==> src/rtl/if_fetch_queue_pkg.sv <==
// Shared definitions for the instruction-fetch queue.
// `XLEN : PC / instruction width used across the fetch path
// `NOP  : canonical no-op encoding (addi x0, x0, 0)
// The package carries the default geometry of the queue.
`ifndef IF_FETCH_QUEUE_DEFINES
`define IF_FETCH_QUEUE_DEFINES
`define XLEN 32
`define NOP 32'h00000013
`endif

package if_fetch_queue_pkg;
   localparam int unsigned IFQ_XLEN  = `XLEN;
   localparam int unsigned IFQ_DEPTH = 4;
   localparam int unsigned IFQ_AW    = $clog2(IFQ_DEPTH);
endpackage

==> src/rtl/if_fetch_queue.sv <==
// Instruction-fetch queue between the PC generator and decode.
// Issues in-order icache requests for i_pc and buffers PC/instruction
// pairs in a DEPTH-entry circular queue. The head entry is offered to
// decode via o_id_valid/i_id_ready. i_flush drops all queued entries and
// remembers how many in-flight responses must be discarded (kill_cnt).
// Ports:
//   i_clk, i_rst                       clock, synchronous active-high reset
//   i_pc, i_pc_valid, o_halt           PC generator side
//   i_flush                            redirect, kills everything older
//   o_ic_req, o_ic_addr, i_ic_gnt      icache request channel
//   i_ic_rvalid, i_ic_rdata            icache in-order response channel
//   o_id_valid, o_id_pc, o_id_instr,
//   i_id_ready                         decode handshake
//   o_count                            allocated entries
module if_fetch_queue
   import if_fetch_queue_pkg::*;
#(
   parameter int unsigned DEPTH = IFQ_DEPTH,
   parameter int unsigned AW    = IFQ_AW,
   parameter int unsigned XLEN  = IFQ_XLEN
) (
   input  logic            i_clk,
   input  logic            i_rst,
   input  logic [XLEN-1:0] i_pc,
   input  logic            i_pc_valid,
   input  logic            i_flush,
   output logic            o_halt,
   output logic            o_ic_req,
   output logic [XLEN-1:0] o_ic_addr,
   input  logic            i_ic_gnt,
   input  logic            i_ic_rvalid,
   input  logic [XLEN-1:0] i_ic_rdata,
   output logic            o_id_valid,
   output logic [XLEN-1:0] o_id_pc,
   output logic [XLEN-1:0] o_id_instr,
   input  logic            i_id_ready,
   output logic [AW:0]     o_count
);

   localparam logic [AW+1:0] DEPTH_W = (AW+2)'(DEPTH);

   logic [AW-1:0]   wr_ptr_q, wr_ptr_d;
   logic [AW-1:0]   rd_ptr_q, rd_ptr_d;
   logic [AW-1:0]   fill_ptr_q, fill_ptr_d;
   logic [AW:0]     count_q, count_d;
   logic [AW:0]     unfilled_q, unfilled_d;
   logic [AW:0]     kill_cnt_q, kill_cnt_d;

   logic [XLEN-1:0] pc_q    [DEPTH];
   logic [XLEN-1:0] pc_d    [DEPTH];
   logic [XLEN-1:0] instr_q [DEPTH];
   logic [XLEN-1:0] instr_d [DEPTH];
   logic [DEPTH-1:0] filled_q, filled_d;

   logic space;
   logic issue;
   logic deq;
   logic resp_keep;
   logic resp_kill;

   assign o_ic_addr  = i_pc;
   assign o_id_pc    = pc_q[rd_ptr_q];
   assign o_id_instr = instr_q[rd_ptr_q];
   assign o_count    = count_q;

   always_comb begin
      // Slots still owed to killed responses count as occupied so the
      // icache never has more than DEPTH responses outstanding.
      space      = ({1'b0, count_q} + {1'b0, kill_cnt_q}) < DEPTH_W;
      o_ic_req   = i_pc_valid & space & ~i_flush & ~i_rst;
      issue      = o_ic_req & i_ic_gnt;
      o_halt     = i_rst | (~i_flush & ~issue);
      o_id_valid = filled_q[rd_ptr_q] & (count_q != '0) & ~i_flush & ~i_rst;
      deq        = o_id_valid & i_id_ready;
      resp_kill  = i_ic_rvalid & (kill_cnt_q != '0);
      resp_keep  = i_ic_rvalid & (kill_cnt_q == '0);

      wr_ptr_d   = wr_ptr_q;
      rd_ptr_d   = rd_ptr_q;
      fill_ptr_d = fill_ptr_q;
      count_d    = count_q;
      unfilled_d = unfilled_q;
      kill_cnt_d = kill_cnt_q;
      pc_d       = pc_q;
      instr_d    = instr_q;
      filled_d   = filled_q;

      if (i_flush) begin
         // A response in the flush cycle belongs to an older fetch and is
         // dropped here, so it is not added to the kill debt.
         rd_ptr_d   = wr_ptr_q;
         fill_ptr_d = wr_ptr_q;
         count_d    = '0;
         unfilled_d = '0;
         kill_cnt_d = kill_cnt_q + unfilled_q - (AW+1)'(i_ic_rvalid);
      end else begin
         if (issue) begin
            pc_d[wr_ptr_q]     = i_pc;
            filled_d[wr_ptr_q] = 1'b0;
            wr_ptr_d           = wr_ptr_q + 1'b1;
         end
         if (resp_kill) begin
            kill_cnt_d = kill_cnt_q - 1'b1;
         end else if (resp_keep) begin
            instr_d[fill_ptr_q]  = i_ic_rdata;
            filled_d[fill_ptr_q] = 1'b1;
            fill_ptr_d           = fill_ptr_q + 1'b1;
         end
         if (deq) begin
            rd_ptr_d = rd_ptr_q + 1'b1;
         end
         count_d    = count_q + (AW+1)'(issue) - (AW+1)'(deq);
         unfilled_d = unfilled_q + (AW+1)'(issue) - (AW+1)'(resp_keep);
      end
   end

   always_ff @(posedge i_clk) begin
      if (i_rst) begin
         wr_ptr_q   <= '0;
         rd_ptr_q   <= '0;
         fill_ptr_q <= '0;
         count_q    <= '0;
         unfilled_q <= '0;
         kill_cnt_q <= '0;
      end else begin
         wr_ptr_q   <= wr_ptr_d;
         rd_ptr_q   <= rd_ptr_d;
         fill_ptr_q <= fill_ptr_d;
         count_q    <= count_d;
         unfilled_q <= unfilled_d;
         kill_cnt_q <= kill_cnt_d;
      end
      pc_q     <= pc_d;
      instr_q  <= instr_d;
      filled_q <= filled_d;
   end

endmodule

==> config.mk <==
export PLATFORM = ihp-sg13g2
export DESIGN_NAME = if_fetch_queue
export DESIGN_NICKNAME = d
export VERILOG_FILES = /design/src/rtl/if_fetch_queue_pkg.sv /design/src/rtl/if_fetch_queue.sv
export SDC_FILE = /design/constraint.sdc
export NUM_CORES = 1
export LEC_CHECK = 0
export BUFFER_PORTS_ARGS = -buffer_cell sg13g2_buf_2
export CAP_MARGIN = 20
export CORE_UTILIZATION = 47
export DETAILED_ROUTE_END_ITERATION = 6
export PLACE_DENSITY = 0.8
export SYNTH_ARGS = -nofsm -noshare
export SYNTH_HDL_FRONTEND = slang
export SYNTH_SLANG_ARGS = --single-unit
==> constraint.sdc <==
create_clock -name i_clk -period 3.1 [get_ports i_clk]
set_clock_uncertainty 0.15 [all_clocks]
set_input_delay 0.155 -clock i_clk [delete_from_list [all_inputs] [get_ports i_clk]]
set_output_delay 0.155 -clock i_clk [all_outputs]
set_load 0.05 [all_outputs]
==> results of run 1 <==
[worst reg2reg max path, delay by kind of cell, from the launching register on]
| family | cells | stage delay [ns] |
|---|---|---|
| and+or+nand+nor | 4 | 0.87 |
| muxes | 1 | 0.22 |
| DFF | 1 | 0.22 |
| buffers and inverters | 2 | 0.55 |
[path summary, 6_finish.rpt]
| path | cells past startpoint | end |
|---|---|---|
| setup / recovery | 9 | pc_q[71] |
| hold / removal | 4 | o_count[0] |
| setup reg to reg | 7 | pc_q[71] |
| hold reg to reg | 2 | filled_q[3] |
[power groups by stage]
stage / registers [mW] / logic, mW / clock network, mW
after global routing: 6.06 / 1.83 / 3.37
final: 6.00 / 1.72 / 3.19
after detailed placement: 6.05 / 1.67 / 0
after CTS: 6.01 / 1.73 / 3.23
after floorplan: 5.93 / 1.32 / 0
after global placement: 6.02 / 1.65 / 0
[layout make-up]
| class | count | area [um^2] | area share |
|---|---|---|---|
| Sequential cell | 275 | 13500 | 0.464 |
| Inverter | 12 | 65.3 | 0.00225 |
| Multi-Input combinational cell | 429 | 8260 | 0.284 |
| Clock buffer | 50 | 2070 | 0.0714 |
| Tie cell | 275 | 2000 | 0.0687 |
| Timing Repair Buffer | 309 | 3170 | 0.109 |
[per-stage QoR]
stage / power (mW) / hold WS, ns / worst slack [ns] / area (um^2)
finish: 10.9 / 0.0296 / 0.831 / 29000
global route: 11.3 / 0.0134 / 0.695 / 29000
CTS: 11.0 / 0.00267 / 0.829 / 29000
detailed placement: 7.71 / 0.147 / 0.888 / 25900
global placement: 7.67 / 0.139 / 0.951 / 25900
floorplan: 7.25 / 0.122 / 1.49 / 24800
[cells by family after synthesis]
logic type / synth area share
compound gates: 0.0123
xor+xnor: 0.00636
flops: 0.590
buf+inv: 0.0479
simple gates: 0.0255
other cells: 0.000318
mux: 0.317
[state kept, by name, indices dropped and copies added (netlist names), 3 cells and up]
register and flops:
o_count 3, kill_cnt_q 3, filled_q 4, instr_q 128, unfilled_q 3, pc_q 128
[per-layer routing]
layer   global-route usage  part of all wire  vias to the layer above
Metal5                   0                 0                        -
Metal4                   0            0.0065                        0
Metal3               0.130              0.44                       46
Metal2               0.200              0.55                     3327
Metal1                   -                 -                     4030
[placed cells by master, fill, tap and decap left out, drive strengths merged, types with 2 or more instances in the layout]
cell	netlist	routed
inv	12	12
dfrbpq	275	275
and2	6	6
nand3b	2	2
and3	2	2
or3	3	3
xnor2	8	8
tiehi	1	275
nand4	4	4
a21oi	14	14
dlygate4sd3	0	66
nand3	5	5
nand2	8	8
mux4	65	65
nand2b	3	3
xor2	2	2
nor3	10	10
nor2	14	14
o21ai	10	10
buf	92	293
mux2	263	263
a21o	3	3
==> impl_metrics.env, run 1 <==
export IMPL_avgSynthCellArea_um2=28.2
export IMPL_synth_ff_type="dfrbpq_1"
export IMPL_crit_family="buffers and inverters"
export IMPL_port_buffers=172
export IMPL_worst_pin_slew_ns=0.517
export IMPL_postCtsHoldBufs=66
export IMPL_antenna_left=0
export IMPL_p_seq_frac=0.550
export IMPL_grt_max_degree=9
export IMPL_power_density_nw_per_um2=376
export IMPL_cts_setup_buffers=0
export IMPL_swShare=0.202
export IMPL_min_path_type="input pin to register"
export IMPL_yosys_top_cells_count="dfrbpq_1 (275), mux2_1 (263), mux4_1 (65)"
export IMPL_cpMostUsedCell="buf_2"
export IMPL_rrSetupSlack_ns=0.97
export IMPL_die_y_um=255
export IMPL_worst_setup_path_end_kind="register"
export IMPL_seq_area_frac_synth=0.590
export IMPL_drv_slew=0
export IMPL_hold_viol_final=0
export IMPL_dp_cells=1234
export IMPL_layout_drive_gt1_share=0.171
export IMPL_start_util=0.482
export IMPL_cts_resized=0
export IMPL_critPathKind="input pin to register"
export IMPL_synth_seq_cells=275
export IMPL_start_kind="input pin"
export IMPL_syn_area_um2=22800
export IMPL_row_count=57
export IMPL_cts_root_buffer="buf_8"
export IMPL_instances_no_fill=1350
export IMPL_ys_types=35
export IMPL_yosysTopAreaCellShare=0.590
export IMPL_taps=0
export IMPL_ir_worst_vdd_mv=20.6
export IMPL_die_w_um=255
export IMPL_cts_sinks=275
export IMPL_fin_util=0.613
export IMPL_core_um2=47400
export IMPL_insertion_delay_ns=0.30
export IMPL_grt_ovfl_total=0
export IMPL_drv_fanout=0
export IMPL_fin_crit_ns=2.27
export IMPL_power_frac_comb=0.158
export IMPL_drt_total_wl_um=39700
export IMPL_grt_setup_unrepaired="no"
export IMPL_grtUsageTotal=0.0807
export IMPL_drt_iter0_drc=279
export IMPL_hold_start="i_ic_gnt"
export IMPL_grt_pass1_vias=8456
export IMPL_h_tree_depth=3
export IMPL_num_vias=7403
export IMPL_power_leakage_nw=1380
export IMPL_drtPass1Iterations=4
export IMPL_setup_viol=0
export IMPL_synth_most_common_cell="dfrbpq_1"
export IMPL_pwr_share_clk=0.293
export IMPL_status="complete, no violations"
export IMPL_die_area_um2=65200
export IMPL_crit_fanout=8
export IMPL_drt_metal2_wl_um=21900
export IMPL_syn_inst=809
export IMPL_fin_crit_sh=0.732
export IMPL_routed_wl_metal3_um=17600
export IMPL_yosysWarnings=1
export IMPL_cts_made_buffers=44
export IMPL_io_pins=173
export IMPL_fmax_ghz=0.441
export IMPL_crit_chain="dlygate4sd3_1 -> buf_2 -> nor2_2 -> and4_1 -> nand2_2 -> nor3_1 -> buf_2 -> buf_1 -> mux2_1"
export IMPL_grt_pass1_wl_um=61900
export IMPL_yosysTopAreaCell="dfrbpq_1"
export IMPL_finalSetupTns_ns=0
export IMPL_crit_start="i_rst"
export IMPL_yosys_top_cells_area="dfrbpq_1 (59%), mux2_1 (21%), mux4_1 (11%), buf_1 (1.7%), buf_8 (1.4%)"
export IMPL_gp_congestion=0.526
export IMPL_cp_required_ns=3.13
export IMPL_num_fill_cells=2156
export IMPL_internal_power_mw=8.70
export IMPL_crit_path_max_incr_delay_ns=0.39
export IMPL_slowest_stage="nor3_1"
export IMPL_netSwitchingPower_mw=2.21
export IMPL_cts_tree="built"
export IMPL_route_detailed_drc=0
export IMPL_r2r_start="kill_cnt_q[2]"
export IMPL_clk_pin_slew_ns=0.02
export IMPL_wl_metal4_um=257
export IMPL_antenna_found_initial=0
export IMPL_cp_num_buf_inv=4
export IMPL_slew_headroom=0.794
export IMPL_worstPathArrival_ns=2.30
export IMPL_wl_per_cell_um=29.4
export IMPL_hpwl_um=29400
export IMPL_fin_nets=1417
export IMPL_drt_vias_per_instance=5.48
export IMPL_diodes=0
export IMPL_clock_path_buffers=3
export IMPL_syn_to_final_growth_pct=27.2
export IMPL_max_cap_violations=0
(Power assumes the default switching activity.)
==> run 2, diff against run 1 <==
--- a/config.mk
+++ b/config.mk
@@ -5,11 +5,12 @@
 export SDC_FILE = /design/constraint.sdc
 export NUM_CORES = 1
 export LEC_CHECK = 0
+export ABC_AREA = 1
 export BUFFER_PORTS_ARGS = -buffer_cell sg13g2_buf_2
 export CAP_MARGIN = 20
 export CORE_UTILIZATION = 47
 export DETAILED_ROUTE_END_ITERATION = 6
-export PLACE_DENSITY = 0.8
+export PLACE_DENSITY = 0.82
 export SYNTH_ARGS = -nofsm -noshare
 export SYNTH_HDL_FRONTEND = slang
 export SYNTH_SLANG_ARGS = --single-unit
==> constraint.sdc (replaced) <==
create_clock -name i_clk -period 2 [get_ports i_clk]
set_clock_uncertainty 0.15 [all_clocks]
set_input_delay 0.1 -clock i_clk [delete_from_list [all_inputs] [get_ports i_clk]]
set_output_delay 0.1 -clock i_clk [all_outputs]
set_load 0.05 [all_outputs]
==> run 2 against run 1 <==
  * Synthesized cell count grew 80%
  * Worst setup slack lost 0.69 ns
  * Clock-buffer cell count is the same
  * Area after synthesis grew 3.4%
  * Cell area grew 4.7%
  * Worst hold slack gained 0.012 ns
  * Register-to-register slack lost 0.67 ns
  * Non-clock buffer count grew 112
  * Via count grew 55%
  * Routed wire length grew 20%
  * Final cell count grew 53%
  * Global-route usage grew 1.2 points
  * Highest routed layer unchanged
==> impl_metrics.env, run 2 <==
export IMPL_reg2regPathDepth=11
export IMPL_place_ws_ns=0.149
export IMPL_insertion_delay_ns=0.30
export IMPL_die_y_um=259
export IMPL_syn_inst=1454
export IMPL_io_pins=173
export IMPL_die_w_um=259
export IMPL_antenna_found_initial=0
export IMPL_taps=0
export IMPL_drt_metal2_wl_um=26700
export IMPL_drv_fanout=0
export IMPL_antenna_left=0
export IMPL_final_cell_area_um2=30400
export IMPL_synth_most_common_cell="nand2_1"
export IMPL_r2r_start="kill_cnt_q[2]"
export IMPL_reg_top3="instr_q: 128 flops, pc_q: 128 flops, filled_q: 4 flops"
export IMPL_grtUsageTotal=0.0924
export IMPL_gp_congestion=0.542
export IMPL_slowest_stage="dlygate4sd3_1"
export IMPL_hpwl_um=35700
export IMPL_p_total_mw=17.4
export IMPL_multiInputGateArea_um2=8110
export IMPL_fin_nets=2126
export IMPL_ir_worst_vdd_mv=7.34
export IMPL_instances_no_fill=2059
export IMPL_cp_num_cells=13
export IMPL_num_vias=11472
export IMPL_yosysTopAreaCell="dfrbpq_1"
export IMPL_crit_chain="dlygate4sd3_1 -> buf_2 -> nor2_2 -> nand2_2 -> nor2_2 -> nand3_1 -> buf_1 -> nor3_2 -> buf_8 -> buf_2 -> buf_1 -> nor2_1 -> a21oi_1"
export IMPL_crit_family="buffers and inverters"
export IMPL_synth_seq_cells=275
export IMPL_critPathKind="input pin to register"
export IMPL_fin_crit_ns=1.86
export IMPL_cp_num_buf_inv=6
export IMPL_min_path_type="input pin to register"
export IMPL_drt_total_wl_um=47900
export IMPL_worstPathArrival_ns=1.88
export IMPL_yosysWarnings=1
export IMPL_drv_slew=0
export IMPL_cts_tree="built"
export IMPL_yosysTopAreaCellShare=0.571
export IMPL_syn_area_um2=23600
export IMPL_core_um2=49000
export IMPL_dp_cells=1935
export IMPL_num_fill_cells=2410
export IMPL_power_density_nw_per_um2=572
export IMPL_seq_area_frac_synth=0.571
export IMPL_avgSynthCellArea_um2=16.2
export IMPL_worst_setup_path_end_kind="register"
export IMPL_diodes=0
export IMPL_crit_start="i_flush"
export IMPL_row_count=58
export IMPL_slew_headroom=0.822
export IMPL_layout_drive_gt1_share=0.140
export IMPL_grt_pass1_wl_um=74400
export IMPL_ys_types=29
export IMPL_start_util=0.481
export IMPL_cp_required_ns=2.02
export IMPL_status="complete, no violations"
export IMPL_grt_setup_unrepaired="no"
export IMPL_h_tree_depth=3
export IMPL_drtPass1Iterations=5
export IMPL_postLayoutSetupSlackWorst_ns=0.140
export IMPL_fmax_ghz=0.538
export IMPL_hold_start="i_pc_valid"
export IMPL_hold_viol_final=0
export IMPL_regArea_um2=13500
export IMPL_drt_iter0_drc=609
export IMPL_wl_metal4_um=2100
export IMPL_start_kind="input pin"
export IMPL_fin_util=0.620
export IMPL_synth_ff_type="dfrbpq_1"
export IMPL_crit_path_max_incr_delay_ns=0.37
export IMPL_hold_ws_ns=0.0416
export IMPL_finalSetupTns_ns=0
export IMPL_fin_crit_sh=0.930
export IMPL_die_area_um2=67100
export IMPL_final_common_cell="nand2_1"
export IMPL_wl_per_cell_um=23.3
export IMPL_cts_sinks=275
export IMPL_routed_wl_metal3_um=19100
export IMPL_grt_ovfl_total=0
export IMPL_cts_root_buffer="buf_8"
export IMPL_syn_to_final_growth_pct=28.8
export IMPL_max_cap_violations=0
export IMPL_final_cell_mix="nand2_1 (286), dfrbpq_1 (275), tiehi (275)"
export IMPL_rrSetupSlack_ns=0.30
export IMPL_route_detailed_drc=0
export IMPL_port_buffers=172
export IMPL_endpoint="pc_q[46]"
export IMPL_grt_pass1_vias=11429
export IMPL_placed_area_um2=27100
export IMPL_rr_endpoint="pc_q[46]"
export IMPL_yosys_top_cells_area="dfrbpq_1 (57%), a21oi_1 (10%), nand2_1 (8.8%), o21ai_1 (5.2%), nor2_1 (4.4%)"
export IMPL_cts_made_buffers=44
export IMPL_power_leakage_nw=1380
export IMPL_yosys_top_cells_count="nand2_1 (286), dfrbpq_1 (275), a21oi_1 (268)"
export IMPL_clock_path_buffers=3
export IMPL_setup_viol=0
export IMPL_clk_pin_slew_ns=0.03
export IMPL_drt_vias_per_instance=5.57
export IMPL_crit_fanout=8
export IMPL_worst_pin_slew_ns=0.447
export IMPL_grt_max_degree=9
run 2: changes by cell type after synthesis, sizes merged, moves of 48 or more:
| cell | previous run | this run |
|---|---|---|
| nor2 | 14 | 147 |
| o21ai | 10 | 135 |
| mux4 | 65 | 0 |
| a22oi | 1 | 65 |
| nand2 | 8 | 290 |
| inv | 12 | 85 |
| a21oi | 14 | 268 |
| buf | 92 | 140 |
| mux2 | 263 | 0 |
run 2: area by class of cell:
class | count | share of cell area
clock buffer | 50 | 0.0682
inverter | 85 | 0.0154
multi-input combinational | 953 | 0.267
sequential | 275 | 0.443
tie | 275 | 0.0657
timing repair buffer | 421 | 0.141
run 2: tightest hold or removal path, delay by kind of cell:
family | cells | cell delay (ns)
AND/OR/NAND/NOR | 5 | 0.30
buffers and inverters | 1 | 0.06
run 2: what timing repair did:
| item | CTS | global route |
|---|---|---|
| endpoints found under the setup margin | 11 | 53 |
| setup buffers | 0 | 4 |
| pin swaps | 0 | 2 |
| cloned | 0 | 0 |
| hold endpoints to repair | 271 | 0 |
| gates resized for setup | 3 | 9 |
| hold buffers | 70 | 0 |
run 2: power breakdown:
part	switching [mW]	total (mW)	internal, mW
sequential	0.435	9.54	9.11
combinational	1.90	2.90	0.995
clock	1.63	4.93	3.30
run 2: routing by layer:
| layer | part of all wire | up-vias | track usage |
|---|---|---|---|
| Metal5 | 0 | - | 0 |
| Metal4 | 0.044 | 0 | 0.00381 |
| Metal3 | 0.40 | 329 | 0.133 |
| Metal2 | 0.56 | 5186 | 0.244 |
| Metal1 | - | 5957 | - |
run 2: worst min path at each step:
stage | end | slack, ns | depth (start not counted)
after floorplan | fill_ptr_q[0] | 0.07 | 2
after global placement | pc_q[83] | 0.13 | 2
after detailed placement | instr_q[23] | 0.13 | 2
after CTS | unfilled_q[0] | 0.008 | 6
after global routing | unfilled_q[0] | 0.02 | 6
final | unfilled_q[0] | 0.04 | 6
run 2: cell families (layout without fill, tap and decap cells):
family          after synthesis  in the layout  synth area share
compound gates              474            474             0.188
simple gates                469            469             0.149
flops                       275            275             0.571
buf+inv                     225            556            0.0852
xor+xnor                     10             10           0.00615
other cells                   1            275          0.000308
==> run 3, diff against run 2 <==
--- a/config.mk
+++ b/config.mk
@@ -6,11 +6,11 @@
 export NUM_CORES = 1
 export LEC_CHECK = 0
 export ABC_AREA = 1
-export BUFFER_PORTS_ARGS = -buffer_cell sg13g2_buf_2
 export CAP_MARGIN = 20
 export CORE_UTILIZATION = 47
 export DETAILED_ROUTE_END_ITERATION = 6
-export PLACE_DENSITY = 0.82
+export DONT_BUFFER_PORTS = 1
+export PLACE_DENSITY = 0.64
 export SYNTH_ARGS = -nofsm -noshare
 export SYNTH_HDL_FRONTEND = slang
 export SYNTH_SLANG_ARGS = --single-unit
==> run 3 against run 2 <==
  * Cell area barely moved
  * Sequential cell count stayed put
  * Combinational power up 14%
  * Critical path depth down 5
  * Power rose by 2.4%
  * Sequential share of layout area about the same
  * Die area unchanged
  * First-iteration DRC count fell by 17%
  * Routed wire length decreased by 6.6%
  * Non-clock buffer count is 105 lower
  * Utilization barely moved
  * Clock power is essentially flat
==> impl_metrics.env, run 3 (same netlist as run 2, synthesis figures left out) <==
export IMPL_fin_crit_ns=1.86
export IMPL_internal_power_mw=13.9
export IMPL_worst_hold_path_endpoint="o_ic_addr[11]"
export IMPL_critPathKind="register to primary output"
export IMPL_num_fill_cells=2529
export IMPL_cp_required_ns=1.75
export IMPL_io_pins=173
export IMPL_die_y_um=259
export IMPL_wl_per_cell_um=22.9
export IMPL_worstPathArrival_ns=1.61
export IMPL_hold_ws_ns=0.0500
export IMPL_cts_made_buffers=44
export IMPL_start_kind="register"
export IMPL_syn_to_final_growth_pct=28.7
export IMPL_fmax_ghz=0.537
export IMPL_worst_setup_path_end_kind="primary output"
export IMPL_grt_ovfl_total=0
export IMPL_power_leakage_nw=1370
export IMPL_layout_drive_gt1_share=0.0942
export IMPL_place_ws_ns=0.243
export IMPL_ir_worst_vdd_mv=12.2
export IMPL_reg_top3="instr_q: 128 flops, pc_q: 128 flops, filled_q: 4 flops"
export IMPL_postLayoutSetupSlackWorst_ns=0.137
export IMPL_drv_slew=0
export IMPL_power_density_nw_per_um2=586
export IMPL_die_area_um2=67100
export IMPL_min_path_type="input pin to primary output"
export IMPL_grt_pass1_wl_um=70600
export IMPL_p_seq_frac=0.536
export IMPL_route_detailed_drc=0
export IMPL_grt_pass1_vias=11085
export IMPL_die_w_um=259
export IMPL_instances_no_fill=1954
export IMPL_p_total_mw=17.8
export IMPL_worst_pin_slew_ns=0.257
export IMPL_status="complete, no violations"
export IMPL_power_frac_comb=0.186
export IMPL_gp_congestion=0.496
export IMPL_cts_root_buffer="buf_8"
export IMPL_clock_path_buffers=3
export IMPL_netSwitchingPower_mw=3.92
export IMPL_final_cell_mix="nand2_1 (286), dfrbpq_1 (275), tiehi (275)"
export IMPL_drt_vias_per_instance=5.46
export IMPL_cts_tree="built"
export IMPL_cts_sinks=275
export IMPL_antenna_left=0
export IMPL_rr_endpoint="rd_ptr_q[1]"
export IMPL_hold_start="i_pc[11]"
export IMPL_placed_area_um2=27000
export IMPL_clk_pin_slew_ns=0.03
export IMPL_dp_cells=1824
export IMPL_crit_fanout=8
export IMPL_fin_crit_sh=0.931
export IMPL_max_cap_violations=0
export IMPL_drt_total_wl_um=44700
export IMPL_hpwl_um=33900
export IMPL_reg2regPathDepth=10
export IMPL_slew_headroom=0.898
export IMPL_h_tree_depth=3
export IMPL_start_util=0.481
export IMPL_insertion_delay_ns=0.30
export IMPL_setup_viol=0
export IMPL_hold_viol_final=0
export IMPL_antenna_found_initial=0
export IMPL_row_count=58
export IMPL_fin_nets=2021
export IMPL_r2r_start="rd_ptr_q[0]"
export IMPL_grtUsageTotal=0.0873
export IMPL_num_vias=10668
export IMPL_rrSetupSlack_ns=0.26
export IMPL_port_buffers=0
export IMPL_whs_path_depth=0
export IMPL_core_um2=49000
export IMPL_drv_fanout=0
export IMPL_final_cell_area_um2=30400
export IMPL_drt_iter0_drc=507
export IMPL_final_common_cell="nand2_1"
export IMPL_diodes=0
export IMPL_swShare=0.221
export IMPL_taps=0
export IMPL_grt_max_degree=14
export IMPL_pwr_share_clk=0.278
export IMPL_drtPass1Iterations=5
[run 3: cell types whose count changed in the layout (fill, tap and decap cells not counted), moves of 3 or more]
cell / previous run / this run
buf_1: 125 / 122
buf_2: 205 / 34
buf_4: 15 / 23
buf_8: 15 / 72
dlygate4sd3_1: 70 / 73
[run 3: worst max path at each step]
stage | start | endpoint | cells after the start
6_report | rd_ptr_q[0] | o_id_instr[22] | 8
5_1_grt | rd_ptr_q[0] | o_id_instr[23] | 8
3_5_place_dp | rd_ptr_q[0] | o_id_instr[23] | 7
4_1_cts | rd_ptr_q[0] | o_id_instr[23] | 7
2_1_floorplan | o_count[1] | o_count[1] | 9
3_3_place_gp | rd_ptr_q[0] | o_id_instr[23] | 7
[run 3: per-stage QoR]
step | setup TNS (ns) | util
floorplan | 0 | -
global placement | 0 | 0.551
detailed placement | 0 | 0.551
CTS | 0 | 0.617
global route | -0.00981 | 0.619
finish | 0 | 0.619
[run 3: power groups by stage]
stage | clock network (mW) | logic [mW] | registers [mW]
floorplan | 0 | 2.04 | 9.44
global placement | 0 | 3.16 | 9.57
detailed placement | 0 | 3.22 | 9.59
CTS | 5.01 | 3.33 | 9.54
global route | 5.20 | 3.59 | 9.62
finish | 4.95 | 3.31 | 9.53
[run 3: final cells by class]
type / count / area [um^2] / share of cell area
Clock buffer: 50 / 2070 / 0.0682
Tie cell: 275 / 2000 / 0.0657
Inverter: 85 / 466 / 0.0154
Multi-Input combinational cell: 953 / 8110 / 0.267
Sequential cell: 275 / 13500 / 0.444
Timing Repair Buffer: 316 / 4250 / 0.140
[run 3: layer usage]
metal   wire [um]  share of wire  global-route usage
Metal4        735          0.016            0.000193
Metal3      20100           0.45               0.145
Metal5          0              0                   0
Metal2      23900           0.53               0.210
[run 3: critical path, cell delays in order (launching register included)]
cell and delay, ns:
dfrbpq_1 0.26, inv_1 0.10, buf_4 0.16, buf_1 0.10
buf_1 0.16, buf_2 0.17, nand2_1 0.08, a22oi_1 0.14
buf_8 0.13
[run 3: repair_timing]
item | in CTS | in global routing
endpoints found under the hold margin | 271 | 0
setup buffers | 0 | 4
pin swaps | 0 | 1
gates resized for setup | 4 | 9
hold buffers | 73 | 0
setup endpoints to repair | 10 | 77
